[src/rtl/stack_engine.sv]
`timescale 1ns/1ps
// 6502-style hardware stack unit: multi-byte PUSH/POP and SP load over a
// valid/ready command port, driving a single-byte memory master with ready handshake.
module stack_engine #(
  parameter logic [7:0] STACK_PAGE = 8'h01,
  parameter logic [7:0] SP_RESET   = 8'hFF,
  parameter int         MAX_BYTES  = 2,
  parameter bit         WRAP_MODE  = 1'b1
) (
  input  logic                   clk,
  input  logic                   rst_n,
  input  logic                   cmd_valid,
  output logic                   cmd_ready,
  input  logic [1:0]             cmd_op,
  input  logic [1:0]             cmd_len,
  input  logic [8*MAX_BYTES-1:0] cmd_wdata,
  output logic                   rsp_valid,
  output logic                   rsp_err,
  output logic [8*MAX_BYTES-1:0] rsp_rdata,
  output logic [15:0]            mem_addr,
  output logic [7:0]             mem_wdata,
  output logic                   mem_we,
  output logic                   mem_re,
  input  logic [7:0]             mem_rdata,
  input  logic                   mem_ready,
  output logic [7:0]             sp,
  output logic                   ovf_flag,
  output logic                   unf_flag,
  input  logic                   flag_clr
);

  localparam int         DW    = 8 * MAX_BYTES;
  localparam logic [2:0] MAX_B = 3'(MAX_BYTES);

  localparam logic [1:0] OP_PUSH = 2'b00;
  localparam logic [1:0] OP_POP  = 2'b01;
  localparam logic [1:0] OP_LOAD = 2'b10;
  localparam logic [1:0] OP_RSVD = 2'b11;

  typedef enum logic [1:0] {
    S_IDLE = 2'd0,
    S_XFER = 2'd1,
    S_RESP = 2'd2
  } state_t;

  state_t          state_q, state_d;
  logic [7:0]      sp_q;
  logic [1:0]      op_q;
  logic            err_q;
  logic [DW-1:0]   data_q;
  logic [1:0]      byte_idx_q;
  logic [1:0]      beats_left_q;
  logic [DW-1:0]   pop_buf_q;
  logic [DW-1:0]   rdata_q;
  logic            ovf_q, unf_q;

  logic            accept;
  logic [2:0]      n_bytes;
  logic            len_bad;
  logic            range_bad;
  logic            cmd_bad;
  logic            beat_done;
  logic            last_beat;
  logic            ovf_set, unf_set;
  logic [DW-1:0]   pop_next;

  // Command decode and legality checks, evaluated on the live command fields
  always_comb begin
    accept    = cmd_valid && (state_q == S_IDLE);
    n_bytes   = {1'b0, cmd_len} + 3'd1;
    len_bad   = ({1'b0, cmd_len} >= MAX_B);
    range_bad = 1'b0;
    if (!WRAP_MODE) begin
      if (cmd_op == OP_PUSH && sp_q < {6'b0, cmd_len})
        range_bad = 1'b1;
      if (cmd_op == OP_POP && (SP_RESET - sp_q) < {5'b0, n_bytes})
        range_bad = 1'b1;
    end
    cmd_bad   = (cmd_op == OP_RSVD) || len_bad || range_bad;
    beat_done = (state_q == S_XFER) && mem_ready;
    last_beat = beat_done && (beats_left_q == 2'd0);
    ovf_set   = WRAP_MODE && beat_done && (op_q == OP_PUSH) && (sp_q == 8'h00);
    unf_set   = WRAP_MODE && beat_done && (op_q == OP_POP) && (sp_q == 8'hFF);
  end

  always_ff @(posedge clk or negedge rst_n) begin
    if (!rst_n) state_q <= S_IDLE;
    else        state_q <= state_d;
  end

  always_comb begin
    state_d = state_q;
    unique case (state_q)
      S_IDLE: begin
        if (accept) begin
          if (cmd_bad || cmd_op == OP_LOAD) state_d = S_RESP;
          else                              state_d = S_XFER;
        end
      end
      S_XFER: begin
        if (last_beat) state_d = S_RESP;
      end
      S_RESP:  state_d = S_IDLE;
      default: state_d = S_IDLE;
    endcase
  end

  // Memory master outputs; POP addresses the slot above sp (pre-increment read)
  always_comb begin
    mem_we    = (state_q == S_XFER) && (op_q == OP_PUSH);
    mem_re    = (state_q == S_XFER) && (op_q == OP_POP);
    mem_addr  = {STACK_PAGE, sp_q};
    mem_wdata = 8'h00;
    pop_next  = pop_buf_q;
    if (mem_re) mem_addr = {STACK_PAGE, sp_q + 8'd1};
    for (int i = 0; i < MAX_BYTES; i++) begin
      if (byte_idx_q == 2'(i)) begin
        if (mem_we) mem_wdata = data_q[i*8 +: 8];
        pop_next[i*8 +: 8] = mem_rdata;
      end
    end
  end

  // Datapath: latch the command on accept, then step sp and byte index per beat
  always_ff @(posedge clk or negedge rst_n) begin
    if (!rst_n) begin
      sp_q         <= SP_RESET;
      op_q         <= OP_PUSH;
      err_q        <= 1'b0;
      data_q       <= '0;
      byte_idx_q   <= 2'd0;
      beats_left_q <= 2'd0;
      pop_buf_q    <= '0;
      rdata_q      <= '0;
    end else begin
      if (accept) begin
        op_q         <= cmd_op;
        err_q        <= cmd_bad;
        data_q       <= cmd_wdata;
        beats_left_q <= cmd_len;
        byte_idx_q   <= (cmd_op == OP_PUSH) ? cmd_len : 2'd0;
        pop_buf_q    <= '0;
        if (!cmd_bad && cmd_op == OP_LOAD) sp_q <= cmd_wdata[7:0];
      end else if (beat_done) begin
        beats_left_q <= beats_left_q - 2'd1;
        if (op_q == OP_PUSH) begin
          sp_q       <= sp_q - 8'd1;
          byte_idx_q <= byte_idx_q - 2'd1;
        end else begin
          sp_q       <= sp_q + 8'd1;
          byte_idx_q <= byte_idx_q + 2'd1;
          pop_buf_q  <= pop_next;
          if (last_beat) rdata_q <= pop_next;
        end
      end
    end
  end

  // Sticky wrap flags; a set in the same cycle as flag_clr takes priority
  always_ff @(posedge clk or negedge rst_n) begin
    if (!rst_n) begin
      ovf_q <= 1'b0;
      unf_q <= 1'b0;
    end else begin
      if (ovf_set)       ovf_q <= 1'b1;
      else if (flag_clr) ovf_q <= 1'b0;
      if (unf_set)       unf_q <= 1'b1;
      else if (flag_clr) unf_q <= 1'b0;
    end
  end

  assign cmd_ready = (state_q == S_IDLE);
  assign rsp_valid = (state_q == S_RESP);
  assign rsp_err   = (state_q == S_RESP) && err_q;
  assign rsp_rdata = rdata_q;
  assign sp        = sp_q;
  assign ovf_flag  = ovf_q;
  assign unf_flag  = unf_q;

endmodule

[config.mk]
export PLATFORM = ihp-sg13g2
export DESIGN_NAME = stack_engine
export DESIGN_NICKNAME = d
export VERILOG_FILES = /design/src/rtl/stack_engine.sv
export SDC_FILE = /design/constraint.sdc
export NUM_CORES = 1
export LEC_CHECK = 0
export ABC_AREA = 1
export BUFFER_PORTS_ARGS = -buffer_cell sg13g2_buf_4
export CAP_MARGIN = 25
export CELL_PAD_IN_SITES_DETAIL_PLACEMENT = 0
export CELL_PAD_IN_SITES_GLOBAL_PLACEMENT = 2
export CORE_ASPECT_RATIO = 2
export CORE_UTILIZATION = 35
export DETAILED_ROUTE_END_ITERATION = 8
export PLACE_DENSITY_LB_ADDON = 0.1
export SETUP_SLACK_MARGIN = 0.5
export SYNTH_ARGS = -nofsm -noshare
export SYNTH_HDL_FRONTEND = slang
export SYNTH_SLANG_ARGS = --single-unit
export TNS_END_PERCENT = 50
[constraint.sdc]
create_clock -name clk -period 1.99 [get_ports clk]
set_input_delay 0.0995 -clock clk [delete_from_list [all_inputs] [get_ports clk]]
set_output_delay 0.0995 -clock clk [all_outputs]
set_load 0.005 [all_outputs]
[ihp-sg13g2_excerpts/config.mk]
# From ihp-sg13g2/config.mk (excerpt)
# The design's config.mk overrides what is set with ?=.
export DONT_USE_CELLS += \
sg13g2_lgcp_1 \
sg13g2_sighold \
sg13g2_slgcp_1 \
sg13g2_dfrbp_2
export IO_PLACER_V ?= Metal2
export IO_PLACER_H ?= Metal3
export CORE_MARGIN ?= 17.5
export PLACE_DENSITY ?= 0.65
export MIN_ROUTING_LAYER    ?= Metal2
export MAX_ROUTING_LAYER    ?= Metal5
[ihp-sg13g2_excerpts/tech.lef]
# From ihp-sg13g2/lef/sg13g2_tech.lef (excerpt)
LAYER Metal1
  TYPE ROUTING ;
  DIRECTION HORIZONTAL ;
  PITCH 0.42 ;
  WIDTH 0.16 ;
END Metal1
LAYER Metal2
  TYPE ROUTING ;
  DIRECTION VERTICAL ;
  PITCH 0.48 ;
  WIDTH 0.20 ;
END Metal2
LAYER Metal3
  TYPE ROUTING ;
  DIRECTION HORIZONTAL ;
  PITCH 0.42 ;
  WIDTH 0.20 ;
END Metal3
LAYER Metal4
  TYPE ROUTING ;
  DIRECTION VERTICAL ;
  PITCH 0.48 ;
  WIDTH 0.20 ;
END Metal4
LAYER Metal5
  TYPE ROUTING ;
  DIRECTION HORIZONTAL ;
  PITCH 0.42 ;
  WIDTH 0.20 ;
END Metal5
# From ihp-sg13g2/lef/sg13g2_stdcell.lef (excerpt)
SITE CoreSite
  CLASS CORE ;
  SIZE 0.48 BY 3.78 ;
END CoreSite
[ihp-sg13g2_excerpts/setRC.tcl]
# From ihp-sg13g2/setRC.tcl (excerpt)
# Resistance in kohm and capacitance in pF, per um of wire. Final timing uses extracted values instead.
set_layer_rc -layer Metal2 -resistance 2.53519E-03 -capacitance 1.69121E-04
set_layer_rc -layer Metal3 -resistance 1.54329E-03 -capacitance 1.82832E-04
set_layer_rc -layer Metal4 -resistance 6.31424E-04 -capacitance 1.66454E-04
set_layer_rc -layer Metal5 -resistance 6.84051E-04 -capacitance 8.57431E-05
set_wire_rc -signal -resistance 2.07259E-03 -capacitance 1.73072E-04
set_wire_rc -clock -resistance 2.48603E-03 -capacitance 1.44812E-04
[ihp-sg13g2_excerpts/cells.lib]
/* An excerpt, not the whole library; the values are those that the flow read. Cells: for some kinds
   of gate, the type with the most instances after synthesis (run 1). Some cells of the worst setup
   path after layout (run 1) are included. Delay tables are given for some arcs of that path, cut to
   the rows and columns near its slews and loads. Of an arc's conditions, only those that set its
   delay on the path are kept. Everything else is left out. */
/* ihp-sg13g2/lib/sg13g2_stdcell_typ_1p20V_25C.lib */
library (sg13g2_stdcell_typ_1p20V_25C) {
  delay_model : table_lookup;
  capacitive_load_unit (1,pf);
  leakage_power_unit : "1pW";
  time_unit : "1ns";
  voltage_unit : "1V";
  input_threshold_pct_fall : 50;
  input_threshold_pct_rise : 50;
  nom_temperature : 25;
  nom_voltage : 1.2;
  output_threshold_pct_fall : 50;
  output_threshold_pct_rise : 50;
  slew_lower_threshold_pct_fall : 20;
  slew_lower_threshold_pct_rise : 20;
  slew_upper_threshold_pct_fall : 80;
  slew_upper_threshold_pct_rise : 80;
  operating_conditions (sg13g2_stdcell_typ_1p20V_25C) {
    process : 1;
    temperature : 25;
    voltage : 1.2;
  }
  lu_table_template (TIMING_DELAY_7x7ds1) {
    variable_1 : input_net_transition;
    variable_2 : total_output_net_capacitance;
  }
  cell (sg13g2_dfrbpq_1) {
    area : 48.9888;
    cell_leakage_power : 510.516;
    pin (Q) {
      direction : "output";
      function : "IQ";
    }
    pin (CLK) {
      direction : "input";
      capacitance : 0.00276968;
      rise_capacitance : 0.00296935;
      fall_capacitance : 0.00253673;
    }
    pin (D) {
      direction : "input";
      capacitance : 0.00141962;
      rise_capacitance : 0.00140953;
      fall_capacitance : 0.00142972;
    }
    pin (RESET_B) {
      direction : "input";
      capacitance : 0.00508666;
      rise_capacitance : 0.00509659;
      fall_capacitance : 0.00507838;
    }
    ff (IQ,IQN) {
      clear : "RESET_B'";
      clocked_on : "CLK";
      next_state : "D";
    }
  }
  cell (sg13g2_dfrbpq_2) {
    area : 50.8032;
    pin (Q) {
      direction : "output";
      function : "IQ";
      timing () {
        related_pin : "CLK";
        timing_sense : non_unate;
        timing_type : rising_edge;
        cell_fall (TIMING_DELAY_7x7ds1) {
          index_1 ("0.0186, 0.0966");
          index_2 ("0.001, 0.0468");
          values ( \
            "0.166796, 0.229169", \
            "0.204373, 0.266674" \
          );
        }
      }
    }
    pin (CLK) {
      direction : "input";
      capacitance : 0.00277906;
      rise_capacitance : 0.00297907;
      fall_capacitance : 0.00254571;
    }
    pin (D) {
      direction : "input";
      capacitance : 0.00142328;
      rise_capacitance : 0.00141333;
      fall_capacitance : 0.00143324;
    }
    pin (RESET_B) {
      direction : "input";
      capacitance : 0.00513072;
      rise_capacitance : 0.00514108;
      fall_capacitance : 0.00512209;
    }
    ff (IQ,IQN) {
      clear : "RESET_B'";
      clocked_on : "CLK";
      next_state : "D";
    }
  }
  cell (sg13g2_inv_1) {
    area : 5.4432;
    cell_leakage_power : 63.0032;
    pin (Y) {
      direction : "output";
      function : "!(A)";
    }
    pin (A) {
      direction : "input";
      capacitance : 0.00286745;
      rise_capacitance : 0.0029192;
      fall_capacitance : 0.00281571;
    }
  }
  cell (sg13g2_nand2_1) {
    area : 7.2576;
    cell_leakage_power : 81.2456;
    pin (Y) {
      direction : "output";
      function : "!(A*B)";
    }
    pin (A) {
      direction : "input";
      capacitance : 0.00288593;
      rise_capacitance : 0.00292764;
      fall_capacitance : 0.00284422;
    }
    pin (B) {
      direction : "input";
      capacitance : 0.00297812;
      rise_capacitance : 0.00309603;
      fall_capacitance : 0.0028602;
    }
  }
  cell (sg13g2_nand3_1) {
    area : 9.072;
    pin (Y) {
      direction : "output";
      function : "!(A*B*C)";
      timing () {
        related_pin : "A";
        timing_sense : negative_unate;
        timing_type : combinational;
        cell_fall (TIMING_DELAY_7x7ds1) {
          index_1 ("0.174, 0.3294");
          index_2 ("0.001, 0.0234");
          values ( \
            "0.0856332, 0.252329", \
            "0.108146, 0.311207" \
          );
        }
      }
    }
    pin (A) {
      direction : "input";
      capacitance : 0.00287977;
      rise_capacitance : 0.00291574;
      fall_capacitance : 0.0028438;
    }
    pin (B) {
      direction : "input";
      capacitance : 0.00300949;
      rise_capacitance : 0.00311491;
      fall_capacitance : 0.00290407;
    }
    pin (C) {
      direction : "input";
      capacitance : 0.00297917;
      rise_capacitance : 0.00310025;
      fall_capacitance : 0.00285809;
    }
  }
  cell (sg13g2_nor2_2) {
    area : 10.8864;
    pin (Y) {
      direction : "output";
      function : "!(A+B)";
      timing () {
        related_pin : "A";
        timing_sense : negative_unate;
        timing_type : combinational;
        cell_rise (TIMING_DELAY_7x7ds1) {
          index_1 ("0.0186, 0.0966, 0.174");
          index_2 ("0.001, 0.0234");
          values ( \
            "0.0393946, 0.106203", \
            "0.0627281, 0.136898", \
            "0.0745904, 0.16073" \
          );
        }
      }
    }
    pin (A) {
      direction : "input";
      capacitance : 0.00580332;
      rise_capacitance : 0.0057576;
      fall_capacitance : 0.00584904;
    }
    pin (B) {
      direction : "input";
      capacitance : 0.00560432;
      rise_capacitance : 0.00575112;
      fall_capacitance : 0.00545751;
    }
  }
  cell (sg13g2_o21ai_1) {
    area : 9.072;
    cell_leakage_power : 126.64;
    pin (Y) {
      direction : "output";
      function : "!((A1+A2)*B1)";
      timing () {
        related_pin : "B1";
        timing_sense : negative_unate;
        timing_type : combinational;
        when : "(!A1 * A2)";
        cell_rise (TIMING_DELAY_7x7ds1) {
          index_1 ("0.0186, 0.0966");
          index_2 ("0.001, 0.0234, 0.039");
          values ( \
            "0.0262113, 0.103863, 0.156151", \
            "0.049992, 0.147256, 0.200681" \
          );
        }
      }
    }
    pin (A1) {
      direction : "input";
      capacitance : 0.00337155;
      rise_capacitance : 0.00346418;
      fall_capacitance : 0.00327892;
    }
    pin (A2) {
      direction : "input";
      capacitance : 0.0033406;
      rise_capacitance : 0.00352754;
      fall_capacitance : 0.00315366;
    }
    pin (B1) {
      direction : "input";
      capacitance : 0.00320963;
      rise_capacitance : 0.00329962;
      fall_capacitance : 0.00311964;
    }
  }
}
The excerpt's cells in the synthesized netlist (run 1)
{"cell_type": "nand2_1", "count": 73, "total_area_um2": 529.8}
{"cell_type": "dfrbpq_1", "count": 67, "total_area_um2": 3282.2}
{"cell_type": "o21ai_1", "count": 60, "total_area_um2": 544.3}
{"cell_type": "inv_1", "count": 44, "total_area_um2": 239.5}
{"cell_type": "nand3_1", "count": 19, "total_area_um2": 172.4}
{"cell_type": "nor2_2", "count": 6, "total_area_um2": 65.3}
{"cell_type": "types not in the excerpt (25)", "count": 123, "total_area_um2": 1409.3}
{"cell_type": "total", "count": 392, "total_area_um2": 6242.9}

Cell delays on the worst setup path of the routed design (run 1)
With extracted wires. A load is pins plus wire; the timer also models wire resistance, so a delay can differ from the table's value at that load.
{"block": "layout_path_start", "path_type": "register to output", "launch_clock_arrival_ns": 0.2934}
{"cell_type": "dfrbpq_2", "pins": "CLK -> Q", "edge_in_out": "rise -> fall", "input_wire_delay_ns": 0.0000, "input_slew_ns": 0.0276, "fanout": 6, "load_pF": 0.0270, "arc_delay_ns": 0.2064}
{"cell_type": "nor2_2", "pins": "A -> Y", "edge_in_out": "fall -> rise", "input_wire_delay_ns": 0.0004, "input_slew_ns": 0.0539, "fanout": 2, "load_pF": 0.0109, "arc_delay_ns": 0.0810}
{"cell_type": "nand3_1", "pins": "B -> Y", "edge_in_out": "rise -> fall", "input_wire_delay_ns": 0.0001, "input_slew_ns": 0.0649, "fanout": 2, "load_pF": 0.0124, "arc_delay_ns": 0.1404}
{"cell_type": "nor3_2", "pins": "C -> Y", "edge_in_out": "fall -> rise", "input_wire_delay_ns": 0.0002, "input_slew_ns": 0.1258, "fanout": 4, "load_pF": 0.0258, "arc_delay_ns": 0.1934}
{"cell_type": "nand3_1", "pins": "A -> Y", "edge_in_out": "rise -> fall", "input_wire_delay_ns": 0.0005, "input_slew_ns": 0.1982, "fanout": 2, "load_pF": 0.0060, "arc_delay_ns": 0.1272}
{"cell_type": "nand2_1", "pins": "A -> Y", "edge_in_out": "fall -> rise", "input_wire_delay_ns": 0.0000, "input_slew_ns": 0.1016, "fanout": 1, "load_pF": 0.0043, "arc_delay_ns": 0.0572}
{"cell_type": "nand2_1", "pins": "A -> Y", "edge_in_out": "rise -> fall", "input_wire_delay_ns": 0.0000, "input_slew_ns": 0.0433, "fanout": 1, "load_pF": 0.0035, "arc_delay_ns": 0.0485}
{"cell_type": "o21ai_1", "pins": "B1 -> Y", "edge_in_out": "fall -> rise", "input_wire_delay_ns": 0.0000, "input_slew_ns": 0.0360, "fanout": 1, "load_pF": 0.0045, "arc_delay_ns": 0.0444}
{"cell_type": "buf_4", "pins": "A -> X", "edge_in_out": "rise -> rise", "input_wire_delay_ns": 0.0000, "input_slew_ns": 0.0841, "fanout": 1, "load_pF": 0.0082, "arc_delay_ns": 0.1118}
{"block": "layout_capture", "arrival_time_ns": 1.3049, "required_ns": 1.8905, "path_slack_ns": 0.5856}

==> impl_metrics.json, run 1 <==
{
  "pwr-share-seq_pct": 43.7,
  "violations": "fanout limit",
  "cp.arrival_ns": 1.30,
  "nWellTaps": 0,
  "maxCapViolations": 0,
  "clock-sinks": 67,
  "die_w_um": 129.4,
  "hpwl_um": 11210,
  "avgSynthCellArea_um2": 15.93,
  "period_minus_slack_ns": 1.404,
  "r2r_setup_slack_ns": 0.59,
  "area_delta_synth_final_pct": 39.49,
  "die_area_mm2": 0.02898,
  "max_freq_mhz": 712.1,
  "ant_nets": 0,
  "drt_iter0_markers": 142,
  "drt_wl_total_um": 14040,
  "drt-wirelength-per-cell_um": 25.67,
  "final-instance-count-excl-fill": 547,
  "final_cell_area_mm2": 0.008709,
  "antenna_found_initial": 0,
  "power_density_mw_per_mm2": 706.2,
  "critPathRequiredTime_ns": 1.89,
  "drc": 0,
  "power_frac_clock_pct": 27.9,
  "synth_compound_gate_area_share_pct": 12.11,
  "diodes": 0,
  "fill_cells": 1053,
  "grt_pass1_vias": 3171,
  "syn_inst": 392,
  "post_dp_cell_area_mm2": 0.007470,
  "cts_tree": "done",
  "synthMuxAreaShare_pct": 7.731,
  "htreeDepth": 4,
  "skew_ns": 0.004332,
  "grt_max_degree": 17,
  "regArea_mm2": 0.003288,
  "internal_power_w": 0.004548,
  "synthSimpleGateAreaFrac_pct": 18.46,
  "drv_fanout": 1,
  "core_mm2": 0.01743,
  "hp-class": "in -> async",
  "num_rows": 49,
  "io_buffer_count": 79,
  "grt_pass1_wl_um": 21640,
  "finalSetupViolCount": 0,
  "power_frac_comb_pct": 28.4,
  "worstSetupPathType": "reg -> out",
  "p_leak_nw": 603.6,
  "clk_root_buffer_cell": "buf_8",
  "slew_viol_final": 0,
  "multi_input_area_mm2": 0.002471,
  "ys_seq_area_share_pct": 52.58,
  "reg2reg_depth": 7,
  "hold_violations": 0,
  "period_share_pct": 70.57,
  "clk_latency_ns": 0.29,
  "switching_share_pct": 26.03,
  "layout.nets": 569,
  "slowest_delay_ns": 0.21,
  "gp_congestion": 0.5093,
  "rsz0062_at_grt": "true",
  "slew_headroom_pct": 85.91,
  "crit_buf_inv": 1,
  "viasPerCell": 5.400,
  "ir_drop_mv": 6.282,
  "drive_gt1_share_pct": 24.50,
  "grt_overflow": 0,
  "crit_chain": "nor2_2 > nand3_1 > nor3_2 > nand3_1 > nand2_1 > nand2_1 > o21ai_1 > buf_4",
  "synth_seq_cells": 67,
  "end_kind": "output pin",
  "netlist-cell-type-count": 31,
  "fp.dieH_um": 223.9,
  "cts_buffer_depth": 2,
  "power_w": 0.006150,
  "synthXorXnorAreaFrac_pct": 1.163,
  "p_switching_w": 0.001601,
  "yosysWarnings": 1,
  "synth_comb_area_leader": "simple AND/OR/NAND/NOR gates",
  "status": "finished with violations",
  "reg2reg_to": "rsp_rdata[11]",
  "firstDrtPassIters": 4,
  "crit_family": "simple AND/OR/NAND/NOR gates",
  "r2r-start": "state_q[0]",
  "tightest_slew_ns": 0.3534,
  "post-place-cells": 488,
  "syn_area_mm2": 0.006243,
  "path_clk_slew_ns": 0.03,
  "finish.utilization_pct": 49.98,
  "numCtsBuffers": 17,
  "start_kind": "register",
  "critPathMaxFanout": 6,
  "finalSetupTns_ns": 0,
  "vias": 2954,
  "start_util_pct": 35.83,
  "grt.total_usage_pct": 6.922,
  "crit_start": "sp[0]",
  "num_io_pins": 88,
  "slowest_stage": "dfrbpq_2"
}
==> registers in the layout (all words and copies together), names as in the netlist, 2 cells and up <==
signal        count
data_q           16
pop_buf_q        16
rsp_rdata        16
state_q           2
op_q              2
beats_left_q      2
sp                8
byte_idx_q        2
==> cells in the mapped netlist <==
cell	count	area, um2
inv_4	2	21.77
o21ai_1	60	544.3
nor2_1	25	181.4
tiehi	1	7.258
a21o_1	2	25.40
buf_4	3	43.55
nand2b_1	3	27.22
xor2_1	1	14.52
buf_2	5	45.36
nor2b_1	4	36.29
inv_2	3	21.77
mux2_2	6	119.8
nor2_2	6	65.32
dfrbpq_1	67	3282
a21oi_1	5	45.36
nor2b_2	1	12.70
or3_1	1	12.70
buf_8	1	23.59
nand4_1	2	21.77
buf_1	12	87.09
nor3_1	4	36.29
nand2_2	1	10.89
nand3b_1	1	12.70
nand3_1	19	172.4
nand2_1	73	529.8
nor3_2	2	32.66
a22oi_1	13	141.0
mux2_1	20	362.9
xnor2_1	4	58.06
tielo	1	7.258
inv_1	44	239.5
==> cells in the final DEF, fill, tap and decap left out, types with 16 or more instances in the layout <==
master | synthesis | layout
buf_4 | 3 | 79
nand2_1 | 73 | 72
dfrbpq_1 | 67 | 64
o21ai_1 | 60 | 60
inv_1 | 44 | 52
buf_1 | 12 | 36
nor2_1 | 25 | 24
mux2_1 | 20 | 20
nand3_1 | 19 | 19
dlygate4sd3_1 | 0 | 18
buf_16 | 0 | 16
==> metal layers <==
metal   routed length (um)  track usage [%]  vias up
Metal2                8408            18.57     1298
Metal4                  95                0        0
Metal5                   0                0        -
Metal1                   -                -     1633
Metal3                5539            9.836       23
==> layout make-up <==
class	count	share of cell area, %
Inverter	49	3.354
Clock inverter	13	0.8125
Timing Repair Buffer	140	20.44
Clock buffer	17	8.604
Multi-Input combinational cell	253	28.37
Tie cell	8	0.6667
Sequential cell	67	37.75
==> what timing repair did <==
| item | 4_1_cts | 5_1_grt |
|---|---|---|
| setup buffers | 7 | 4 |
| cloned | 0 | 0 |
| endpoints found under the hold margin | 16 | 1 |
| gates resized for setup | 0 | 14 |
| hold buffers | 17 | 1 |
| endpoints found under the setup margin | 7 | 57 |
| pin swaps | 4 | 7 |
==> metrics by stage <==
stage | worst slack [ns] | hold WS, ns
6_report | 0.5856 | 0.01503
3_3_place_gp | 0.6072 | 0.2578
5_1_grt | 0.4594 | 0.00005912
3_5_place_dp | 0.5678 | 0.2622
4_1_cts | 0.4749 | 0.003991
2_1_floorplan | 0.8152 | 0.1804
==> kinds of logic (layout without fill, tap and decap cells) <==
family	Yosys count	in the layout
flip-flops	67	67
other	2	8
multiplexers	26	26
AO/OA/AOI/OAI	80	80
AND/OR/NAND/NOR	142	142
XOR/XNOR	5	5
buffers and inverters	70	219
==> how the worst max path moves through the flow <==
stage                               to  cells past startpoint  slack, ns
final                      mem_addr[7]                      8       0.59
after global routing       mem_addr[7]                      8       0.46
after CTS                  mem_addr[7]                      8       0.47
after detailed placement         sp[3]                      9       0.57
after global placement           sp[3]                      9       0.61
after floorplan           rsp_rdata[0]                     10       0.82
==> power groups by stage <==
stage | clock network (W) | logic (W) | registers [W]
6_report | 0.00171 | 0.00175 | 0.00269
5_1_grt | 0.00179 | 0.00196 | 0.00273
4_1_cts | 0.00174 | 0.00175 | 0.00269
3_5_place_dp | 0 | 0.00170 | 0.00270
3_3_place_gp | 0 | 0.00169 | 0.00270
2_1_floorplan | 0 | 0.000993 | 0.00265
Power figures use the tool's default switching activity.
==> run 2, diff against run 1 <==
--- a/config.mk
+++ b/config.mk
@@ -5,7 +5,7 @@
 export SDC_FILE = /design/constraint.sdc
 export NUM_CORES = 1
 export LEC_CHECK = 0
-export ABC_AREA = 1
+export ABC_AREA = 0
 export BUFFER_PORTS_ARGS = -buffer_cell sg13g2_buf_4
 export CAP_MARGIN = 25
 export CELL_PAD_IN_SITES_DETAIL_PLACEMENT = 0
==> constraint.sdc (replaced) <==
create_clock -name clk -period 1.35 [get_ports clk]
set_input_delay 0.0675 -clock clk [delete_from_list [all_inputs] [get_ports clk]]
set_output_delay 0.0675 -clock clk [all_outputs]
set_load 0.005 [all_outputs]
==> run 2 against run 1 <==
Compared with the run above: the run still ends with fanout limit unresolved; highest routed layer unchanged; die area rose by 0.66%; critical endpoint unchanged; hold slack improved by 0.029 ns; count of clock-buffer cells in the layout rose by 2; largest power group unchanged; sequential cell count did not move; synthesized cell count fell by 5.1%; first-iteration DRC count rose by 57%.
==> impl_metrics.json, run 2 <==
{
  "status": "finished with violations",
  "violations": "fanout limit",
  "start_kind": "register",
  "die_w_um": 129.8,
  "crit_end": "mem_addr[7]",
  "synth_area_leaders": "dfrbpq_1 52%, mux2_1 10%, o21ai_1 6.5%",
  "io_buffer_count": 79,
  "slew_headroom_pct": 89.94,
  "final-instance-count-excl-fill": 592,
  "clk_root_buffer_cell": "buf_8",
  "ys.flop_type": "dfrbpq_1",
  "ir_drop_mv": 6.702,
  "p_leak_nw": 553.4,
  "nWellTaps": 0,
  "grt.total_usage_pct": 7.591,
  "final_common_cell": "buf_4",
  "clk_latency_ns": 0.29,
  "hold_violations": 0,
  "final_cell_mix": "77 x buf_4, 60 x dfrbpq_1, 45 x o21ai_1, 40 x buf_1, 36 x mux2_1",
  "cp.depth": 7,
  "yosysTopAreaCell": "dfrbpq_1",
  "rsz0062_at_grt": "true",
  "post-place-cells": 475,
  "synth_top_area_share_pct": 52.14,
  "start_util_pct": 35.95,
  "end_kind": "output pin",
  "cts_buffer_depth": 2,
  "cp.arrival_ns": 1.19,
  "grt_pass1_wl_um": 24160,
  "netlist-cell-type-count": 30,
  "drt_iter0_markers": 223,
  "reg2reg_to": "rsp_rdata[6]",
  "drt-wirelength-per-cell_um": 26.69,
  "gp_congestion": 0.5064,
  "cts_tree": "done",
  "synth_commonest_cells": "67 x dfrbpq_1, 45 x o21ai_1, 44 x nand2_1",
  "avgSynthCellArea_um2": 16.92,
  "tightest_slew_ns": 0.2523,
  "crit_family": "simple AND/OR/NAND/NOR gates",
  "grt_pass1_vias": 3390,
  "yosysWarnings": 1,
  "antenna_found_initial": 0,
  "power_density_mw_per_mm2": 985.3,
  "core_mm2": 0.01751,
  "hpwl_um": 11660,
  "r2r-start": "state_q[0]",
  "drive_gt1_share_pct": 37.67,
  "vias": 3333,
  "crit_start": "op_q[0]",
  "drt_wl_total_um": 15800,
  "clock-sinks": 67,
  "finalSetupTns_ns": 0,
  "finalSetupViolCount": 0,
  "diodes": 0,
  "skew_ns": 0.008090,
  "layout.nets": 612,
  "slew_viol_final": 0,
  "slowest_stage": "dfrbpq_2",
  "die_area_mm2": 0.02917,
  "grt_max_degree": 17,
  "area_delta_synth_final_pct": 60.95,
  "syn_area_mm2": 0.006296,
  "syn_inst": 372,
  "maxCapViolations": 0,
  "synth_seq_cells": 67,
  "fill_cells": 966,
  "reg2reg_depth": 9,
  "path_clk_slew_ns": 0.03,
  "ys_seq_area_share_pct": 52.14,
  "max_freq_mhz": 793.6,
  "crit_chain": "nor2b_2 > and2_2 > nand3_1 > buf_2 > nor2_2 > xnor2_1 > buf_4",
  "synth_most_common_cell": "dfrbpq_1",
  "worstSetupPathType": "reg -> out",
  "htreeDepth": 4,
  "num_io_pins": 88,
  "firstDrtPassIters": 4,
  "drv_fanout": 1,
  "period_share_pct": 93.34,
  "viasPerCell": 5.630,
  "grt_overflow": 0,
  "critPathMaxFanout": 3,
  "r2r_setup_slack_ns": 0.10,
  "hp-class": "in -> reg",
  "drc": 0,
  "crit_buf_inv": 2,
  "critPathRequiredTime_ns": 1.28,
  "slowest_delay_ns": 0.18,
  "period_minus_slack_ns": 1.260,
  "fp.dieH_um": 224.7,
  "numCtsBuffers": 17,
  "num_rows": 49,
  "ant_nets": 0
}
run 2: cell count changes after synthesis, sizes merged, moves of 8 or more:
cell   before  now
xnor2       4   12
o21ai      60   45
a21oi       5   14
mux2       26   36
inv        49   26
nand2      74   45
run 2: metal layers:
metal / GRT usage, % / wire length (um) / vias up
Metal1: - / - / 1742
Metal4: 0.4473 / 491 / 0
Metal5: 0 / 0 / -
Metal3: 9.263 / 5597 / 79
Metal2: 22.49 / 9710 / 1512
run 2: timing repair:
action                                  CTS  global route
endpoints found under the setup margin   89           100
setup buffers                            42            13
resized for setup                        90            60
pin swaps                                22            23
endpoints found under the hold margin    42             0
hold buffers                             30             0
run 2: worst min path at each step:
stage / cells after the start / startpoint / to
finish: 4 / cmd_op[0] / byte_idx_q[0]
global route: 3 / mem_ready / unf_flag
CTS: 4 / cmd_op[1] / state_q[0]
detailed placement: 3 / mem_rdata[0] / pop_buf_q[8]
global placement: 3 / mem_rdata[0] / pop_buf_q[8]
floorplan: 0 / rst_n / beats_left_q[0]
run 2: kinds of logic after synthesis:
group	after synthesis	synth area share, %
AO/OA/AOI/OAI	83	12.87
XOR/XNOR	12	2.767
buffers and inverters	53	5.620
flip-flops	67	52.14
multiplexers	36	10.38
other	2	0.2306
AND/OR/NAND/NOR	119	16.00
run 2: where the power goes:
group          switching (W)  internal, W
Sequential          0.000333      0.00372
Combinational        0.00144      0.00194
Clock               0.000739      0.00182
run 2: cell type report:
cell class	instances	area [um2]	area share (%)
Tie cell	8	58.06	0.5730
Inverter	26	154.2	1.522
Clock buffer	19	763.9	7.538
Timing Repair Buffer	209	2957	29.19
Multi-Input combinational cell	250	2834	27.97
Clock inverter	13	70.76	0.6983
Sequential cell	67	3295	32.52
run 2: per-stage QoR:
stage / utilization [%] / cell area (um2) / hold slack (ns) / worst slack (ns) / total power (W)
final: 57.86 / 10130 / 0.04449 / 0.08990 / 0.009985
after global routing: 57.86 / 10130 / 0.03325 / -0.01741 / 0.01046
after CTS: 55.72 / 9760 / 0.03892 / 0.05647 / 0.009792
after detailed placement: 43.71 / 7655 / 0.2401 / -0.004711 / 0.006566
after global placement: 43.71 / 7655 / 0.2368 / 0.03616 / 0.006520
after floorplan: - / 6416 / 0.1631 / 0.09908 / 0.005430
run 2: worst reg2reg max path, stage by stage (launching register included):
cell and delay (ns):
dfrbpq_2 0.18, nor2b_2 0.10, buf_2 0.08, buf_1 0.07
nand2_2 0.06, or3_1 0.17, nor3_2 0.10, buf_2 0.12
buf_8 0.09, mux2_1 0.15
==> run 3, diff against run 2 <==
--- a/config.mk
+++ b/config.mk
@@ -13,6 +13,7 @@
 export CORE_ASPECT_RATIO = 2
 export CORE_UTILIZATION = 35
 export DETAILED_ROUTE_END_ITERATION = 8
+export MAX_ROUTING_LAYER = Metal4
 export PLACE_DENSITY_LB_ADDON = 0.1
 export SETUP_SLACK_MARGIN = 0.5
 export SYNTH_ARGS = -nofsm -noshare
==> run 3 against run 2 <==
Compared with the run above: the run still ends with fanout limit unresolved; fmax shrank 1.8%; global-route usage up 3.0 points; routed wire length about the same; register-to-register slack worse by 0.03 ns; sequential share of layout area about the same; clock skew fell by 0.0049 ns; core utilization barely moved; non-clock buffer count shrank 5; final area barely moved; hold slack barely moved; highest routed layer unchanged.
==> impl_metrics.json, run 3 (synthesis gave the netlist of run 2 again) <==
{
  "maxCapViolations": 0,
  "crit_family": "simple AND/OR/NAND/NOR gates",
  "drive_gt1_share_pct": 37.82,
  "r2r-start": "state_q[0]",
  "area_delta_synth_final_pct": 61.01,
  "firstDrtPassIters": 4,
  "path_clk_slew_ns": 0.03,
  "hp-class": "in -> reg",
  "grt_pass1_vias": 3407,
  "critPathRequiredTime_ns": 1.52,
  "drt_iter0_markers": 185,
  "gp_congestion": 0.6278,
  "place_ws_ns": -0.004711,
  "critPathMaxFanout": 7,
  "io_buffer_count": 79,
  "drv_fanout": 1,
  "drt-wirelength-per-cell_um": 26.89,
  "ir_drop_mv": 7.222,
  "vias": 3279,
  "power_density_mw_per_mm2": 989.5,
  "nWellTaps": 0,
  "final_cell_mix": "78 x buf_4, 60 x dfrbpq_1, 45 x o21ai_1, 37 x buf_8",
  "status": "finished with violations",
  "core_mm2": 0.01751,
  "crit_chain": "nor2b_2 > buf_2 > buf_1 > nand2_2 > or3_1 > nor3_2 > buf_2 > buf_8 > mux2_1",
  "reg2reg_depth": 9,
  "grt.total_usage_pct": 10.57,
  "crit_top_cell": "buf_2",
  "viasPerCell": 5.586,
  "numCtsBuffers": 17,
  "grt_pass1_wl_um": 24260,
  "tightest_slew_ns": 0.2579,
  "clk_latency_ns": 0.29,
  "antenna_found_initial": 0,
  "grt_max_degree": 17,
  "start_util_pct": 35.95,
  "layout.nets": 607,
  "timing.final.ws_setup_ns": 0.06638,
  "skew_ns": 0.003207,
  "worstSetupPathType": "reg -> reg",
  "ant_nets": 0,
  "r2r_setup_slack_ns": 0.07,
  "min_to": "byte_idx_q[0]",
  "crit_buf_inv": 4,
  "num_rows": 49,
  "cts_tree": "done",
  "violations": "fanout limit",
  "holdPathStages": 4,
  "hold_violations": 0,
  "final-instance-count-excl-fill": 587,
  "end_kind": "register",
  "reg2reg_to": "rsp_rdata[6]",
  "die_w_um": 129.8,
  "hold_path.startpoint": "cmd_op[0]",
  "period_share_pct": 95.08,
  "cts_buffer_depth": 2,
  "finalSetupViolCount": 0,
  "start_kind": "register",
  "slew_headroom_pct": 89.71,
  "slew_viol_final": 0,
  "final_common_cell": "buf_4",
  "num_io_pins": 88,
  "drc": 0,
  "drt_wl_total_um": 15790,
  "cp.arrival_ns": 1.46,
  "period_minus_slack_ns": 1.284,
  "fp.dieH_um": 224.7,
  "clk_root_buffer_cell": "buf_8",
  "max_freq_mhz": 779.0,
  "post-place-cells": 475,
  "clock-sinks": 67,
  "diodes": 0,
  "htreeDepth": 4,
  "slowest_stage": "dfrbpq_2",
  "slowest_delay_ns": 0.18,
  "hpwl_um": 11660,
  "rsz0062_at_grt": "true",
  "p_leak_nw": 555.0,
  "grt_overflow": 0,
  "die_area_mm2": 0.02917
}
-- run 3: cell types whose count changed in the layout (fill, tap and decap cells not counted), sizes merged --
cell and delta:
buf -5
-- run 3: area by class of cell --
cell class	instances	area, um2
clock buffers	19	763.9
flip-flops and latches	67	3295
clock inverters	13	70.76
multi-input cells	250	2838
inverters	26	157.9
fillers	959	7377
repair buffers	204	2954
tie cells	8	58.06
-- run 3: tightest hold or removal path, delay by kind of cell --
kind            cells  cell delay (ns)
simple gates        2             0.11
buf+inv             1             0.07
compound gates      1             0.04
-- run 3: metal layers --
| metal | wire (um) | track usage, % |
|---|---|---|
| Metal2 | 9525 | 22.36 |
| Metal3 | 5537 | 9.192 |
| Metal4 | 722 | 0.6230 |
| Metal5 | 0 | - |
-- run 3: what timing repair did --
item | 4_1_cts | 5_1_grt
pin swaps | 22 | 30
resized for setup | 90 | 62
endpoints found under the setup margin | 89 | 94
hold buffers | 30 | 0
hold endpoints to repair | 42 | 0
setup buffers | 42 | 8
-- run 3: where the power goes --
group	switching, W	internal, W
Combinational	0.00145	0.00198
Clock	0.000740	0.00182
Sequential	0.000331	0.00372
-- run 3: worst max path at each step --
stage / startpoint / to / slack (ns) / depth (start not counted)
after floorplan: state_q[0] / rsp_rdata[12] / 0.1 / 6
after global placement: state_q[0] / rsp_rdata[15] / 0.04 / 6
final: state_q[0] / rsp_rdata[6] / 0.07 / 9
after global routing: state_q[0] / mem_addr[7] / -0.02 / 7
after detailed placement: state_q[0] / rsp_rdata[14] / -0.005 / 6
after CTS: state_q[0] / mem_addr[7] / 0.06 / 7
-- run 3: stage by stage --
stage          hold WS (ns)  area [um2]   TNS (ns)  utilization (%)  power, W
4_1_cts             0.03892        9760          0            55.72  0.009792
3_3_place_gp         0.2368        7655          0            43.71  0.006520
3_5_place_dp         0.2401        7655  -0.006604            43.71  0.006566
2_1_floorplan        0.1631        6416          0                -  0.005430
6_report            0.04459       10140          0            57.88   0.01003
5_1_grt             0.05580       10140   -0.07854            57.88   0.01051
